File: src/rtl/rr_fifo_arbiter.sv
// rr_fifo_arbiter: fair round-robin 4x4 switch from four show-ahead input FIFOs to four output FIFOs; `define RR_STATS_EN adds grant/stall counters.
// Latency: heads sampled at edge E produce pop/push/data registered at E, acted on by the FIFOs at E+1; no word is held inside.
// Backpressure: inputs whose destination is almost full are skipped; almost_full must leave >=2 free entries since a push is seen one edge late.
module rr_fifo_arbiter #(
   parameter int DATA_W   = 10,
   parameter int DEST_MSB = 9
) (
   input  logic              clk,
   input  logic              reset,
   input  logic              enable,
   input  logic              empty_P0,
   input  logic              empty_P1,
   input  logic              empty_P2,
   input  logic              empty_P3,
   input  logic [DATA_W-1:0] in_FIFO_0,
   input  logic [DATA_W-1:0] in_FIFO_1,
   input  logic [DATA_W-1:0] in_FIFO_2,
   input  logic [DATA_W-1:0] in_FIFO_3,
   input  logic              almost_full_P0,
   input  logic              almost_full_P1,
   input  logic              almost_full_P2,
   input  logic              almost_full_P3,
   output logic              pop_F0,
   output logic              pop_F1,
   output logic              pop_F2,
   output logic              pop_F3,
   output logic              push_F0,
   output logic              push_F1,
   output logic              push_F2,
   output logic              push_F3,
   output logic [DATA_W-1:0] out_FIFO_0,
   output logic [DATA_W-1:0] out_FIFO_1,
   output logic [DATA_W-1:0] out_FIFO_2,
   output logic [DATA_W-1:0] out_FIFO_3,
   output logic              busy
`ifdef RR_STATS_EN
   ,
   input  logic              stats_clr,
   output logic [7:0]        grant_cnt_0,
   output logic [7:0]        grant_cnt_1,
   output logic [7:0]        grant_cnt_2,
   output logic [7:0]        grant_cnt_3,
   output logic [7:0]        stall_cnt
`endif
);

   logic [3:0]             empty_v;
   logic [3:0]             afull_v;
   logic [3:0][DATA_W-1:0] head;
   logic [3:0]             elig;

   logic [1:0]             ptr_q;
   logic [3:0]             mask_q;
   logic [3:0]             pop_q;
   logic [3:0]             push_q;
   logic                   busy_q;
   logic [3:0][DATA_W-1:0] out_q;

   logic                   gnt_vld;
   logic [1:0]             gnt_idx;
   logic [1:0]             gnt_dest;
   logic [1:0]             cand;

   assign empty_v = {empty_P3, empty_P2, empty_P1, empty_P0};
   assign afull_v = {almost_full_P3, almost_full_P2, almost_full_P1, almost_full_P0};
   assign head    = {in_FIFO_3, in_FIFO_2, in_FIFO_1, in_FIFO_0};

   // The mask keeps a just-popped input out for one edge: its head/empty only update after the pop lands.
   always_comb begin
      elig = '0;
      for (int i = 0; i < 4; i++) begin
         elig[i] = enable & ~empty_v[i] & ~afull_v[head[i][DEST_MSB -: 2]] & ~mask_q[i];
      end
   end

   always_comb begin
      gnt_vld = 1'b0;
      gnt_idx = ptr_q;
      cand    = ptr_q;
      for (int k = 1; k <= 4; k++) begin
         cand = ptr_q + 2'(k);
         if (!gnt_vld && elig[cand]) begin
            gnt_vld = 1'b1;
            gnt_idx = cand;
         end
      end
   end

   assign gnt_dest = head[gnt_idx][DEST_MSB -: 2];

   always_ff @(posedge clk or posedge reset) begin
      if (reset) begin
         ptr_q  <= 2'd3;
         mask_q <= '0;
         pop_q  <= '0;
         push_q <= '0;
         busy_q <= 1'b0;
         out_q  <= '0;
      end else begin
         busy_q <= gnt_vld;
         if (gnt_vld) begin
            ptr_q             <= gnt_idx;
            mask_q            <= 4'b0001 << gnt_idx;
            pop_q             <= 4'b0001 << gnt_idx;
            push_q            <= 4'b0001 << gnt_dest;
            out_q[gnt_dest]   <= head[gnt_idx];
         end else begin
            mask_q <= '0;
            pop_q  <= '0;
            push_q <= '0;
         end
      end
   end

   assign pop_F0     = pop_q[0];
   assign pop_F1     = pop_q[1];
   assign pop_F2     = pop_q[2];
   assign pop_F3     = pop_q[3];
   assign push_F0    = push_q[0];
   assign push_F1    = push_q[1];
   assign push_F2    = push_q[2];
   assign push_F3    = push_q[3];
   assign out_FIFO_0 = out_q[0];
   assign out_FIFO_1 = out_q[1];
   assign out_FIFO_2 = out_q[2];
   assign out_FIFO_3 = out_q[3];
   assign busy       = busy_q;

`ifdef RR_STATS_EN
   logic [3:0][7:0] gcnt_q;
   logic [7:0]      stall_q;
   logic            stall_evt;

   // A stall is pending work with grants allowed but nothing issued (mask bubble or full destination).
   assign stall_evt = enable & ~(&empty_v) & ~gnt_vld;

   always_ff @(posedge clk or posedge reset) begin
      if (reset) begin
         gcnt_q  <= '0;
         stall_q <= '0;
      end else if (stats_clr) begin
         gcnt_q  <= '0;
         stall_q <= '0;
      end else begin
         if (gnt_vld && gcnt_q[gnt_idx] != 8'hFF) begin
            gcnt_q[gnt_idx] <= gcnt_q[gnt_idx] + 8'd1;
         end
         if (stall_evt && stall_q != 8'hFF) begin
            stall_q <= stall_q + 8'd1;
         end
      end
   end

   assign grant_cnt_0 = gcnt_q[0];
   assign grant_cnt_1 = gcnt_q[1];
   assign grant_cnt_2 = gcnt_q[2];
   assign grant_cnt_3 = gcnt_q[3];
   assign stall_cnt   = stall_q;
`endif

endmodule

File: config.mk
export PLATFORM = asap7
export DESIGN_NAME = rr_fifo_arbiter
export DESIGN_NICKNAME = d
export VERILOG_FILES = /design/src/rtl/rr_fifo_arbiter.sv
export SDC_FILE = /design/constraint.sdc
export NUM_CORES = 1
export LEC_CHECK = 0
export BUFFER_PORTS_ARGS = -buffer_cell BUFx2_ASAP7_75t_R
export CAP_MARGIN = 5
export CORE_ASPECT_RATIO = 1.25
export CORE_MARGIN = 1.2
export CORE_UTILIZATION = 50
export CORNER = WC
export CTS_BUF_LIST = BUFx8_ASAP7_75t_R
export DETAILED_ROUTE_END_ITERATION = 12
export PLACE_DENSITY = 0.84
export SETUP_SLACK_MARGIN = 10.0
export SYNTH_ARGS = -nofsm -noshare
export SYNTH_HDL_FRONTEND = slang
export SYNTH_SLANG_ARGS = --single-unit
File: constraint.sdc
# times in ps, capacitances in fF
create_clock -name clk -period 570 [get_ports clk]
set_input_delay 28.5 -clock clk [delete_from_list [all_inputs] [get_ports clk]]
set_output_delay 28.5 -clock clk [all_outputs]
set_load 1 [all_outputs]
Word-level counts from Yosys, hierarchy flattened --
Cells that the tools add are included.
Word-level totals: flip-flop bits (word level) 51, latch bits 0, RAM bits 0, bits in read-only memories 0, input bits 51, output and inout port bits 49, word-level logic and storage cells 86, memories 0
Cells by class: add/sub/neg operators 3, multiply operators 0, divide/modulo/power cells 0, order comparisons 11, equal/unequal tests 0, shifts and indexed selects 2, muxes and demuxes 31, bitwise operators 24, reductions and logical operators 7
Operator list (count):
- bitwise mux 40 bit | 1
- less-than comparator 2 x 3 -> 1 bit, second input constant | 10
- binary-select mux 10 bit (select 2 bit) | 1
- demux 10 bit (select 2 bit) | 1
- 2-to-1 mux 10 bit | 2
- binary-select mux 1 bit (select 2 bit) | 8
- bitwise AND 1 bit | 12
- 2-to-1 mux 1 bit | 12
- NOT 1 bit | 12
- 2-to-1 mux 2 bit | 4
- 2-to-1 mux 4 bit | 2
- left shift 1 x 2 -> 4 bit, first input constant | 2
- adder 2 bit, second input constant | 2
- logical AND 1 bit | 4
- zero test 1 bit | 3
- adder 2 x 1 -> 2 bit, second input constant | 1
- greater-or-equal comparator 2 x 1 -> 1 bit, second input constant | 1

Longest topological paths before layout --
Gate-level depths: netlist of the first run.
word-level depth 24, depth in mapped cells 13, depth with buffers taken out 10

Least setup slack after synthesis of the first run --
OpenSTA, ideal clock, no wires.
kind register to register, start point reg, netlist name pop_q[1], end point reg out_q (netlist bit out_FIFO_1[3]), library setup time 38.5 ps, arrival time 512.8 ps, data required time 531.5 ps, setup slack 18.7 ps, cell stages (with the launch flop) 13, path buffers 4, path through DFFASRHQNx1 > AND3x1 > OAI21x1 > OA22x2 > BUFx6f > OAI21x1 > BUFx6f > NAND2x1 > OA33x2 > BUFx6f > BUFx12f > OR3x1 > OAI21x1
RTL lines:
- end signal, assigned by index | RTL line 106 | out_q[gnt_dest] <= head[gnt_idx];
- end, declared | RTL line 57 | logic [3:0][DATA_W-1:0] out_q;

==> metrics.txt, run 1 <==
# TYPE chip_impl_metric gauge
chip_impl_info{name="outcome",value="finished clean"} 1
chip_impl_info{name="yosys.cell_count.top_type",value="INVx1"} 1
chip_impl_metric{name="worst_setup_hold_path_clk_slew",unit="ps"} 26
chip_impl_metric{name="timing.critical_path.arrival",unit="ps"} 589
chip_impl_metric{name="worst_ep_required_time",unit="ps"} 608
chip_impl_metric{name="detail-route-antenna-nets",unit=""} 0
chip_impl_metric{name="pwr_density_cell",unit="nW/um^2"} 8150
chip_impl_metric{name="die_w",unit="um"} 10.9
chip_impl_metric{name="synth.yosys.warnings",unit=""} 1
chip_impl_metric{name="global_route_wire_length_before_repair",unit="um"} 1600
chip_impl_metric{name="ctsHoldBuffers",unit=""} 0
chip_impl_metric{name="worst-r2r-cell-count",unit=""} 10
chip_impl_metric{name="cts_num_sinks",unit=""} 51
chip_impl_metric{name="tightestPinTransition",unit="ps"} 185
chip_impl_metric{name="grt_max_degree",unit=""} 28
chip_impl_metric{name="io-pin-count",unit=""} 100
chip_impl_metric{name="seq_area_frac_synth",unit=""} 0.425
chip_impl_metric{name="share_of_the_core_filled_with_cells_in_the_final_layout",unit=""} 0.672
chip_impl_metric{name="synthesis.area",unit="um^2"} 45.5
chip_impl_metric{name="die_area",unit="um^2"} 143
chip_impl_metric{name="drv_slew",unit=""} 0
chip_impl_metric{name="finalHoldViolations",unit=""} 0
chip_impl_metric{name="cts.htree.levels",unit=""} 2
chip_impl_info{name="clock_tree_from_tritoncts",value="built"} 1
chip_impl_metric{name="dpl-instance-area",unit="um^2"} 56.1
chip_impl_metric{name="synth_area_per_cell",unit="um^2"} 0.143
chip_impl_metric{name="n_antenna_cell",unit=""} 0
chip_impl_metric{name="die-height",unit="um"} 13.1
chip_impl_info{name="ys_top_cells_by_count",value="INVx1 (65), DFFASRHQNx1 (51), OA211x2 (26)"} 1
chip_impl_info{name="post-synth-top-area-cell",value="DFFASRHQNx1"} 1
chip_impl_metric{name="clkLatencyLatePin",unit="ps"} 70
chip_impl_metric{name="crit_path_max_fanout",unit=""} 11
chip_impl_info{name="hp-class",value="in -> async"} 1
chip_impl_metric{name="worst_slew_margin_rel",unit=""} 0.422
chip_impl_metric{name="p_leak",unit="nW"} 576
chip_impl_metric{name="detailedRoute.firstPassIterationCount",unit=""} 4
chip_impl_metric{name="final_area",unit="um^2"} 58.5
chip_impl_metric{name="fraction_of_registers_with_async_set_or_reset_after_synthesis",unit=""} 1.00
chip_impl_metric{name="finalCritPeriodShare",unit=""} 0.965
chip_impl_metric{name="routed_wl",unit="um"} 1030
chip_impl_metric{name="layout-area-overhead-vs-synth",unit="%"} 28.6
chip_impl_metric{name="core_area",unit="um^2"} 87.0
chip_impl_metric{name="max-cap-violations",unit=""} 0
chip_impl_metric{name="dp.final_hpwl",unit="um"} 822
chip_impl_metric{name="detailedRoute.firstIterationViolations",unit=""} 88
chip_impl_metric{name="vias",unit=""} 3554
chip_impl_info{name="setup_repair_after_global_routing_missed_its_margin",value="true"} 1
chip_impl_metric{name="starting_density_of_the_core",unit=""} 0.523
chip_impl_metric{name="drc",unit=""} 0
chip_impl_metric{name="placementRows",unit=""} 38
chip_impl_metric{name="fin_crit",unit="ps"} 550
chip_impl_metric{name="overflow",unit=""} 0
chip_impl_metric{name="setup_violations",unit=""} 0
chip_impl_metric{name="number_of_global_route_vias_before_repair",unit=""} 3421
chip_impl_info{name="post_synth_main_area_contributors",value="DFFASRHQNx1 (43%), OA211x2 (6.7%), INVx1 (6.3%)"} 1
chip_impl_info{name="crit_type",value="reg -> reg"} 1
chip_impl_metric{name="placement.io_buffers",unit=""} 99
chip_impl_metric{name="worst_clock_skew",unit="ps"} 4.95
chip_impl_metric{name="netlist.area_leader.share",unit=""} 0.425
chip_impl_metric{name="route.detailed.vias_per_inst",unit=""} 6.35
chip_impl_metric{name="drive_above_1_share",unit=""} 0.428
chip_impl_metric{name="max-vdd-ir-drop",unit="V"} 0.00277
chip_impl_metric{name="max-clock-path-buffers",unit=""} 2
chip_impl_info{name="cts-root-buf",value="BUFx8"} 1
chip_impl_metric{name="drt-wirelength-per-cell",unit="um"} 1.84
chip_impl_metric{name="tritoncts.num_buffers",unit=""} 5
chip_impl_metric{name="ys_seq_elements",unit=""} 51
chip_impl_metric{name="global_route.usage.total",unit=""} 0.0866
chip_impl_info{name="critPathCaptureType",value="flip-flop"} 1
chip_impl_metric{name="gpl.final_weighted_congestion",unit=""} 0.577
chip_impl_info{name="synth-main-ff-cell",value="DFFASRHQNx1"} 1
chip_impl_metric{name="syn_inst",unit=""} 317
chip_impl_metric{name="synthDistinctLibCells",unit=""} 27
chip_impl_info{name="worst_setup_path_start_kind",value="flip-flop"} 1
chip_impl_metric{name="final_nets",unit=""} 535
chip_impl_metric{name="fmax",unit="MHz"} 1820
==> through the flow <==
| step | power (mW) | hold slack (ps) | instances | setup WS (ps) | setup TNS (ps) |
|---|---|---|---|---|---|
| final | 0.477 | 1.93 | 560 | 19.7 | 0 |
| after global routing | 0.495 | 4.56 | 560 | 9.41 | 0 |
| after CTS | 0.464 | 3.05 | 554 | 14.4 | 0 |
| after detailed placement | 0.407 | 81.2 | 542 | -21.9 | -196 |
| after global placement | 0.401 | 80.2 | 542 | -8.98 | -77.3 |
| after floorplan | 0.355 | 77.7 | 367 | 18.7 | 0 |
==> sequential cells by signal, indices dropped and copies added (netlist names) <==
| register | cells |
|---|---|
| busy | 1 |
| out_FIFO_3 | 10 |
| out_FIFO_2 | 10 |
| push_q | 4 |
| out_FIFO_1 | 10 |
| pop_q | 4 |
| out_FIFO_0 | 10 |
| ptr_q | 2 |
==> layout by cell type, fill, tap and decap left out, types with 2 or more instances in the layout <==
cell type,instances
AOI221x1,9
BUFx8,5
OAI21x1,24
OR3x1,18
NOR2x2,3
AO21x1,9
AOI21x1,10
AND2x2,7
OA211x2,26
NOR2x1,4
TIEHIx1,51
AO21x2,20
INVx2,3
AND3x1,6
AOI211x1,16
OA22x2,2
BUFx6f,6
BUFx3,9
NAND2x1,14
BUFx2,115
INVx1,64
OA21x2,7
DFFASRHQNx1,51
==> layer usage <==
metal,wire length [um],part of all wire,vias up,global-route usage
M6,0,0,0,0
M1,-,-,1361,-
M3,545,0.53,251,0.186
M7,0,0,-,0
M2,332,0.32,1884,0.174
M5,63,0.061,0,0.0350
M4,89,0.086,58,0.0261
==> kinds of logic (layout without fill, tap and decap cells) <==
group	Yosys count	in the layout	synth area share
buffers and inverters	88	203	0.125
other	1	51	0.000962
flip-flops	51	51	0.425
AO/OA/AOI/OAI	123	125	0.340
AND/OR/NAND/NOR	54	54	0.109
==> worst paths after layout <==
kind | startpoint | endpoint | slack (ps)
max in group asynchronous | reset | push_q[1] | 399
setup / recovery | pop_q[1] | out_FIFO_1[4] | 20
setup reg to reg | pop_q[1] | out_FIFO_1[4] | 20
min in group clk | in_FIFO_1[2] | out_FIFO_1[2] | 50
hold / removal | reset | push_q[2] | 2
hold reg to reg | out_FIFO_3[8] | out_FIFO_3[8] | 81
==> critical path: stages, from the launching register on <==
cell and delay (ps):
DFFASRHQNx1 92, AND3x1 49, OAI21x1 25, BUFx2 40, OA22x2 44, OA21x2 46
AND2x2 40, BUFx2 50, AO21x1 61, OR3x1 56, OAI21x1 14
==> where the power goes <==
part	internal, mW	total, mW	leakage [nW]	switching, mW
logic	0.130	0.284	441	0.153
registers	0.125	0.143	116	0.0181
clock network	0.0247	0.0506	19.0	0.0259
==> area by class of cell <==
class	instances	area [um^2]
Clock buffer	5	0.875
Clock inverter	2	0.160
Fill cell	490	28.5
Inverter	66	2.92
Multi-Input combinational cell	179	20.7
Sequential cell	51	19.3
Tap cell	76	2.22
Tie cell	51	2.23
Timing Repair Buffer	130	10.0
==> what timing repair did <==
action	4_1_cts	5_1_grt
endpoints found under the setup margin	30	32
resized for setup	3	17
setup buffers	5	4
gates cloned	0	2
pin swaps	1	3
endpoints found under the hold margin	0	0
No activity file was read; power rests on OpenSTA's default activity.
==> run 2: changes to the inputs <==
--- a/config.mk
+++ b/config.mk
@@ -14,6 +14,7 @@
 export CTS_BUF_LIST = BUFx8_ASAP7_75t_R
 export DETAILED_ROUTE_END_ITERATION = 12
 export PLACE_DENSITY = 0.84
+export REMOVE_ABC_BUFFERS = 1
 export SETUP_SLACK_MARGIN = 10.0
 export SYNTH_ARGS = -nofsm -noshare
 export SYNTH_HDL_FRONTEND = slang
==> run 2 against run 1 <==
Global-route usage barely moved. Register-to-register slack improved by 5 ps. Sequential power barely moved. Hold slack better by 2.3 ps. Critical path depth is 1 higher. Sequential share of layout area shrank 0.35 points. Maximum frequency increased by 0.98%. Total power is 2.4% higher. Clock skew fell by 1.1 ps. Design area up 1.1%. Clock power increased by 16%. Critical endpoint is now out_FIFO_1[7].
==> metrics.txt, run 2 (same netlist as run 1, synthesis figures left out) <==
# TYPE chip_impl_metric gauge
chip_impl_metric{name="timing.hold.ws",unit="ps"} 4.25
chip_impl_metric{name="timing.critical_path.arrival",unit="ps"} 583
chip_impl_metric{name="worst_slew_margin_rel",unit=""} 0.398
chip_impl_metric{name="postLayoutSetupSlackWorst",unit="ps"} 25.0
chip_impl_metric{name="n_antenna_cell",unit=""} 0
chip_impl_metric{name="dp.final_hpwl",unit="um"} 825
chip_impl_metric{name="max-cap-violations",unit=""} 0
chip_impl_metric{name="crit_path_max_fanout",unit=""} 7
chip_impl_info{name="setup_repair_after_global_routing_missed_its_margin",value="true"} 1
chip_impl_metric{name="starting_density_of_the_core",unit=""} 0.523
chip_impl_metric{name="route.detailed.vias_per_inst",unit=""} 6.29
chip_impl_info{name="timing.critical_path.from",value="pop_q[3]"} 1
chip_impl_metric{name="vias",unit=""} 3543
chip_impl_metric{name="finalHoldViolations",unit=""} 0
chip_impl_metric{name="drc",unit=""} 0
chip_impl_metric{name="die_area",unit="um^2"} 143
chip_impl_metric{name="share_of_the_core_filled_with_cells_in_the_final_layout",unit=""} 0.680
chip_impl_metric{name="m2_grt_util",unit=""} 0.182
chip_impl_metric{name="worst_ep_required_time",unit="ps"} 608
chip_impl_info{name="worst_r2r_endpoint",value="out_FIFO_1[7]"} 1
chip_impl_metric{name="gpl.final_weighted_congestion",unit=""} 0.566
chip_impl_info{name="outcome",value="finished clean"} 1
chip_impl_metric{name="tritoncts.num_buffers",unit=""} 5
chip_impl_metric{name="reg2reg_setup_slack",unit="ps"} 25
chip_impl_metric{name="global_route.usage.total",unit=""} 0.0861
chip_impl_metric{name="worst_setup_hold_path_clk_slew",unit="ps"} 26
chip_impl_metric{name="final_nets",unit=""} 537
chip_impl_metric{name="p_leak",unit="nW"} 591
chip_impl_metric{name="layout-area-overhead-vs-synth",unit="%"} 30.0
chip_impl_metric{name="drive_above_1_share",unit=""} 0.435
chip_impl_metric{name="drv_slew",unit=""} 0
chip_impl_metric{name="clkLatencyLatePin",unit="ps"} 69
chip_impl_metric{name="ctsHoldBuffers",unit=""} 0
chip_impl_metric{name="fmax",unit="MHz"} 1830
chip_impl_info{name="clock_tree_from_tritoncts",value="built"} 1
chip_impl_info{name="critPathCaptureType",value="flip-flop"} 1
chip_impl_metric{name="placed_cells",unit=""} 543
chip_impl_metric{name="finalCritPeriodShare",unit=""} 0.956
chip_impl_info{name="grt_busiest_layer",value="M2"} 1
chip_impl_metric{name="detailedRoute.firstPassIterationCount",unit=""} 2
chip_impl_metric{name="core_area",unit="um^2"} 87.0
chip_impl_metric{name="cts_num_sinks",unit=""} 51
chip_impl_info{name="hp-class",value="in -> async"} 1
chip_impl_metric{name="max-clock-path-buffers",unit=""} 2
chip_impl_metric{name="number_of_global_route_vias_before_repair",unit=""} 3382
chip_impl_metric{name="detailedRoute.firstIterationViolations",unit=""} 73
chip_impl_metric{name="drt-wirelength-per-cell",unit="um"} 1.82
chip_impl_metric{name="routed_wl",unit="um"} 1020
chip_impl_metric{name="setup_violations",unit=""} 0
chip_impl_metric{name="placement.io_buffers",unit=""} 99
chip_impl_metric{name="global_route_wire_length_before_repair",unit="um"} 1600
chip_impl_metric{name="cts.htree.levels",unit=""} 2
chip_impl_metric{name="grt_max_degree",unit=""} 29
chip_impl_metric{name="placementRows",unit=""} 38
chip_impl_info{name="setup.worst_path.end",value="out_FIFO_1[7]"} 1
chip_impl_metric{name="worst_clock_skew",unit="ps"} 3.87
chip_impl_info{name="worst_setup_path_start_kind",value="flip-flop"} 1
chip_impl_metric{name="max-vdd-ir-drop",unit="V"} 0.00282
chip_impl_info{name="mostFrequentLayoutCell",value="BUFx2"} 1
chip_impl_info{name="worst_r2r_startpoint",value="pop_q[3]"} 1
chip_impl_metric{name="die-height",unit="um"} 13.1
chip_impl_info{name="crit_type",value="reg -> reg"} 1
chip_impl_metric{name="groute.layer.m3.usage",unit=""} 0.177
chip_impl_metric{name="final_area",unit="um^2"} 59.1
chip_impl_metric{name="dpl-instance-area",unit="um^2"} 56.4
chip_impl_metric{name="pwr_density_cell",unit="nW/um^2"} 8260
chip_impl_info{name="layout_common_cells",value="BUFx2 (119), INVx1 (64), DFFASRHQNx1 (51), TIEHIx1 (51), OA211x2 (26)"} 1
chip_impl_metric{name="fin_crit",unit="ps"} 545
chip_impl_metric{name="dp_worst_setup_slack",unit="ps"} -13.8
chip_impl_metric{name="overflow",unit=""} 0
chip_impl_metric{name="io-pin-count",unit=""} 100
chip_impl_metric{name="tightestPinTransition",unit="ps"} 193
chip_impl_metric{name="worst-r2r-cell-count",unit=""} 11
chip_impl_info{name="cts-root-buf",value="BUFx8"} 1
chip_impl_metric{name="die_w",unit="um"} 10.9
chip_impl_metric{name="detail-route-antenna-nets",unit=""} 0
chip_impl_metric{name="grt.m4_usage",unit=""} 0.0266
chip_impl_metric{name="fin_cells",unit=""} 563
-- run 2: cell count changes in the layout (fill, tap and decap cells not counted), sizes merged --
cell / previous run / this run
NOR2: 7 / 8
BUF: 135 / 140
INV: 68 / 67
AO21: 29 / 27
-- run 2: report_power, final --
part           internal [mW]  total, mW  leakage [nW]  switching, mW
combinational          0.133      0.286           450          0.153
sequential             0.125      0.144           116         0.0188
clock                 0.0333     0.0589          24.5         0.0256
total                  0.291      0.488           591          0.197
-- run 2: worst min-delay path by stage --
stage	start	endpoint	slack, ps	cells after the start
5_1_grt	reset	out_FIFO_2[8]	9	2
3_3_place_gp	out_FIFO_3[8]	out_FIFO_3[8]	81	1
4_1_cts	reset	push_q[2]	7	2
3_5_place_dp	out_FIFO_3[9]	out_FIFO_3[9]	80	1
6_report	reset	out_FIFO_2[8]	4	2
2_1_floorplan	out_FIFO_2[9]	out_FIFO_2[9]	78	1
-- run 2: layout make-up --
type | count | area, um^2
flip-flops and latches | 51 | 19.3
clock inverters | 1 | 0.0875
multi-input cells | 178 | 20.7
fillers | 443 | 27.9
clock buffers | 7 | 1.22
inverters | 66 | 2.92
well taps | 76 | 2.22
tie cells | 51 | 2.23
repair buffers | 133 | 10.4
-- run 2: critical path, stage by stage (launching register included) --
cell         delay [ps]
DFFASRHQNx1          91
AND3x2               49
OA21x2               37
AO221x1              57
OAI21x1              48
BUFx3                44
NAND2x1              18
OA33x2               55
BUFx6f               36
NOR2x2               23
BUFx3                35
OAI21x1              17
-- run 2: timing repair --
item / 4_1_cts / 5_1_grt
setup buffers: 5 / 5
cloned: 0 / 2
setup endpoints to repair: 23 / 38
resized for setup: 1 / 17
hold endpoints to repair: 0 / 0
pin swaps: 1 / 5
-- run 2: routing by layer --
| layer | up-vias | wire (um) |
|---|---|---|
| M7 | - | 0 |
| M6 | 0 | 0 |
| M5 | 0 | 65 |
| M4 | 58 | 104 |
| M3 | 244 | 508 |
| M2 | 1878 | 345 |
| M1 | 1363 | - |
-- run 2: metrics by stage --
stage | setup TNS (ps) | power [mW]
detailed placement | -220 | 0.414
global placement | -18.0 | 0.409
CTS | 0 | 0.480
floorplan | -6833 | 0.323
global route | 0 | 0.507
finish | 0 | 0.488
==> run 3: changes to the inputs <==
--- a/config.mk
+++ b/config.mk
@@ -5,11 +5,12 @@
 export SDC_FILE = /design/constraint.sdc
 export NUM_CORES = 1
 export LEC_CHECK = 0
+export ABC_AREA = 1
 export BUFFER_PORTS_ARGS = -buffer_cell BUFx2_ASAP7_75t_R
 export CAP_MARGIN = 5
 export CORE_ASPECT_RATIO = 1.25
 export CORE_MARGIN = 1.2
-export CORE_UTILIZATION = 50
+export CORE_UTILIZATION = 51
 export CORNER = WC
 export CTS_BUF_LIST = BUFx8_ASAP7_75t_R
 export DETAILED_ROUTE_END_ITERATION = 12
==> run 3 against run 2 <==
The flow now finishes with violations (negative setup slack). Non-clock buffer count is 60 higher. Design area is 29% higher. Setup slack worse by 94 ps. Cell count is 33% higher. Critical path depth is 6 higher. Highest routed layer unchanged.
==> metrics.txt, run 3 <==
# TYPE chip_impl_metric gauge
chip_impl_metric{name="layout-area-overhead-vs-synth",unit="%"} 36.2
chip_impl_info{name="ys_top_cells_by_count",value="OAI21x1 (98), INVx1 (74), DFFASRHQNx1 (51)"} 1
chip_impl_metric{name="fmax",unit="MHz"} 1570
chip_impl_metric{name="final.fill_count",unit=""} 485
chip_impl_info{name="mostFrequentLayoutCell",value="BUFx2"} 1
chip_impl_info{name="yosys.cell_count.top_type",value="OAI21x1"} 1
chip_impl_metric{name="drv_slew",unit=""} 0
chip_impl_metric{name="cts_num_sinks",unit=""} 51
chip_impl_info{name="synth-main-ff-cell",value="DFFASRHQNx1"} 1
chip_impl_metric{name="synth_area_per_cell",unit="um^2"} 0.128
chip_impl_metric{name="dp.final_hpwl",unit="um"} 1070
chip_impl_info{name="crit_type",value="reg -> reg"} 1
chip_impl_metric{name="ys_seq_elements",unit=""} 51
chip_impl_info{name="worst_r2r_startpoint",value="pop_q[1]"} 1
chip_impl_info{name="post_synth_main_area_contributors",value="DFFASRHQNx1 (35%), OAI21x1 (20%), NAND2x1 (7.8%)"} 1
chip_impl_metric{name="gpl.final_weighted_congestion",unit=""} 0.576
chip_impl_metric{name="placementRows",unit=""} 42
chip_impl_metric{name="drc",unit=""} 0
chip_impl_info{name="outcome",value="finished, violations left"} 1
chip_impl_metric{name="detailedRoute.firstIterationViolations",unit=""} 123
chip_impl_info{name="worst_r2r_endpoint",value="out_FIFO_1[3]"} 1
chip_impl_info{name="setup_repair_after_global_routing_missed_its_margin",value="true"} 1
chip_impl_metric{name="global_route.usage.total",unit=""} 0.0952
chip_impl_metric{name="worst_ep_required_time",unit="ps"} 610
chip_impl_metric{name="syn_inst",unit=""} 437
chip_impl_metric{name="worst_clock_skew",unit="ps"} 4.51
chip_impl_metric{name="fin_crit",unit="ps"} 639
chip_impl_metric{name="overflow",unit=""} 0
chip_impl_metric{name="tightestPinTransition",unit="ps"} 120
chip_impl_metric{name="drive_above_1_share",unit=""} 0.372
chip_impl_metric{name="detail-route-antenna-nets",unit=""} 0
chip_impl_metric{name="detailedRoute.firstPassIterationCount",unit=""} 4
chip_impl_metric{name="cts.htree.levels",unit=""} 2
chip_impl_metric{name="worst-r2r-cell-count",unit=""} 17
chip_impl_metric{name="final_nets",unit=""} 714
chip_impl_metric{name="crit_path_max_fanout",unit=""} 8
chip_impl_metric{name="number_of_global_route_vias_before_repair",unit=""} 4372
chip_impl_metric{name="timing.hold.ws",unit="ps"} 8.23
chip_impl_info{name="critPathCaptureType",value="flip-flop"} 1
chip_impl_info{name="cts-root-buf",value="BUFx8"} 1
chip_impl_metric{name="netlist.area_leader.share",unit=""} 0.346
chip_impl_metric{name="reg2reg_setup_slack",unit="ps"} -69
chip_impl_metric{name="n_antenna_cell",unit=""} 0
chip_impl_metric{name="postLayoutSetupSlackWorst",unit="ps"} -68.9
chip_impl_metric{name="routedLengthm2",unit="um"} 400
chip_impl_metric{name="timing.critical_path.arrival",unit="ps"} 679
chip_impl_metric{name="die_area",unit="um^2"} 166
chip_impl_metric{name="synthDistinctLibCells",unit=""} 25
chip_impl_metric{name="synth.yosys.warnings",unit=""} 1
chip_impl_metric{name="worst_slew_margin_rel",unit=""} 0.626
chip_impl_metric{name="routed_wl",unit="um"} 1300
chip_impl_metric{name="finalCritPeriodShare",unit=""} 1.12
chip_impl_metric{name="max-cap-violations",unit=""} 0
chip_impl_metric{name="placement.io_buffers",unit=""} 99
chip_impl_info{name="clock_tree_from_tritoncts",value="built"} 1
chip_impl_metric{name="core_area",unit="um^2"} 105
chip_impl_metric{name="tritoncts.num_buffers",unit=""} 5
chip_impl_metric{name="io-pin-count",unit=""} 100
chip_impl_info{name="post-synth-top-area-cell",value="DFFASRHQNx1"} 1
chip_impl_info{name="worst_setup_path_start_kind",value="flip-flop"} 1
chip_impl_metric{name="route.m3.wl",unit="um"} 704
chip_impl_metric{name="setup_violations",unit=""} 44
chip_impl_metric{name="starting_density_of_the_core",unit=""} 0.530
chip_impl_metric{name="route.detailed.vias_per_inst",unit=""} 6.13
chip_impl_metric{name="synthesis.area",unit="um^2"} 55.9
chip_impl_metric{name="grt_max_degree",unit=""} 36
chip_impl_info{name="hp-class",value="in -> async"} 1
chip_impl_metric{name="finalHoldViolations",unit=""} 0
chip_impl_metric{name="clkLatencyLatePin",unit="ps"} 72
chip_impl_metric{name="seq_area_frac_synth",unit=""} 0.346
chip_impl_metric{name="max-clock-path-buffers",unit=""} 2
chip_impl_metric{name="fraction_of_registers_with_async_set_or_reset_after_synthesis",unit=""} 1.00
chip_impl_metric{name="fin_cells",unit=""} 748
chip_impl_metric{name="die_w",unit="um"} 11.8
chip_impl_metric{name="die-height",unit="um"} 14.1
chip_impl_metric{name="vias",unit=""} 4582
chip_impl_metric{name="timing.setup.tns",unit="ps"} -2572
chip_impl_metric{name="global_route_wire_length_before_repair",unit="um"} 2040
chip_impl_metric{name="worst_setup_hold_path_clk_slew",unit="ps"} 29
chip_impl_info{name="top_signal_layer_used",value="M5"} 1
chip_impl_metric{name="drt-wirelength-per-cell",unit="um"} 1.74
chip_impl_info{name="layout_common_cells",value="BUFx2 (148), OAI21x1 (98), INVx1 (67)"} 1
chip_impl_info{name="failed_checks",value="negative setup slack"} 1
chip_impl_metric{name="routed-wl-m4",unit="um"} 136
chip_impl_metric{name="placed_cells",unit=""} 727
run 3: worst max-delay path, cell delays in order (launching register included):
cell and delay (ps):
DFFASRHQNx1 108, NAND2x1 29, NOR2x1 28, OAI21x1 22, OAI21x1 28, NAND2x1 39
NAND2x1 27, AOI21x1 29, NAND2x1 29, NAND2x1 36, BUFx6f 41, NAND2x2 19
INVx2 13, OAI21x1 18, NAND2x2 47, BUFx6f 46, NAND3x1 19, NAND2x1 22
run 3: kinds of logic after synthesis:
logic type	Yosys count	share of synthesized area
buffers and inverters	107	0.111
AO/OA/AOI/OAI	121	0.257
XOR/XNOR	1	0.00287
AND/OR/NAND/NOR	156	0.282
flip-flops	51	0.346
other	1	0.000783
run 3: cell type report:
type,instances,area (um^2),area share
Timing Repair Buffer,193,16.2,0.214
Multi-Input combinational cell,278,30.6,0.403
Clock inverter,2,0.190,0.00249
Tie cell,51,2.23,0.0293
Sequential cell,51,19.3,0.254
Tap cell,84,2.45,0.0322
Clock buffer,6,1.05,0.0138
Inverter,83,3.94,0.0518
run 3: through the flow:
stage | util | area, um^2 | setup slack (ps)
final | 0.722 | 76.0 | -68.9
after global routing | 0.722 | 76.0 | -90.2
after CTS | 0.708 | 74.5 | -60.6
after detailed placement | 0.689 | 72.5 | -65.3
after global placement | 0.689 | 72.5 | -48.9
after floorplan | - | 55.7 | -402
run 3: worst max path at each step:
stage | startpoint | to | slack (ps) | cells after the start
floorplan | ptr_q[0] | out_FIFO_2[8] | -402 | 12
global placement | pop_q[1] | out_FIFO_1[9] | -49 | 16
detailed placement | pop_q[1] | out_FIFO_1[9] | -65 | 16
CTS | pop_q[1] | out_FIFO_0[4] | -61 | 16
global route | pop_q[1] | out_FIFO_0[6] | -90 | 17
finish | pop_q[1] | out_FIFO_1[3] | -69 | 17
run 3: what timing repair did:
action / 4_1_cts / 5_1_grt
gates resized for setup: 17 / 18
cloned: 0 / 3
hold endpoints to repair: 16 / 0
pin swaps: 5 / 16
setup buffers: 0 / 9
hold buffers: 1 / 0
endpoints found under the setup margin: 44 / 44
run 3: metal layers:
metal  vias up  track usage
M6           0            0
M3         291        0.215
M1        1775            -
M7           -            0
M4          56       0.0236
M2        2460        0.191
M5           0       0.0296
Power of run 3 is left out: the tool's default activity adds up to more than one toggle a clock period on the data nets, which glitch-free logic cannot reach.
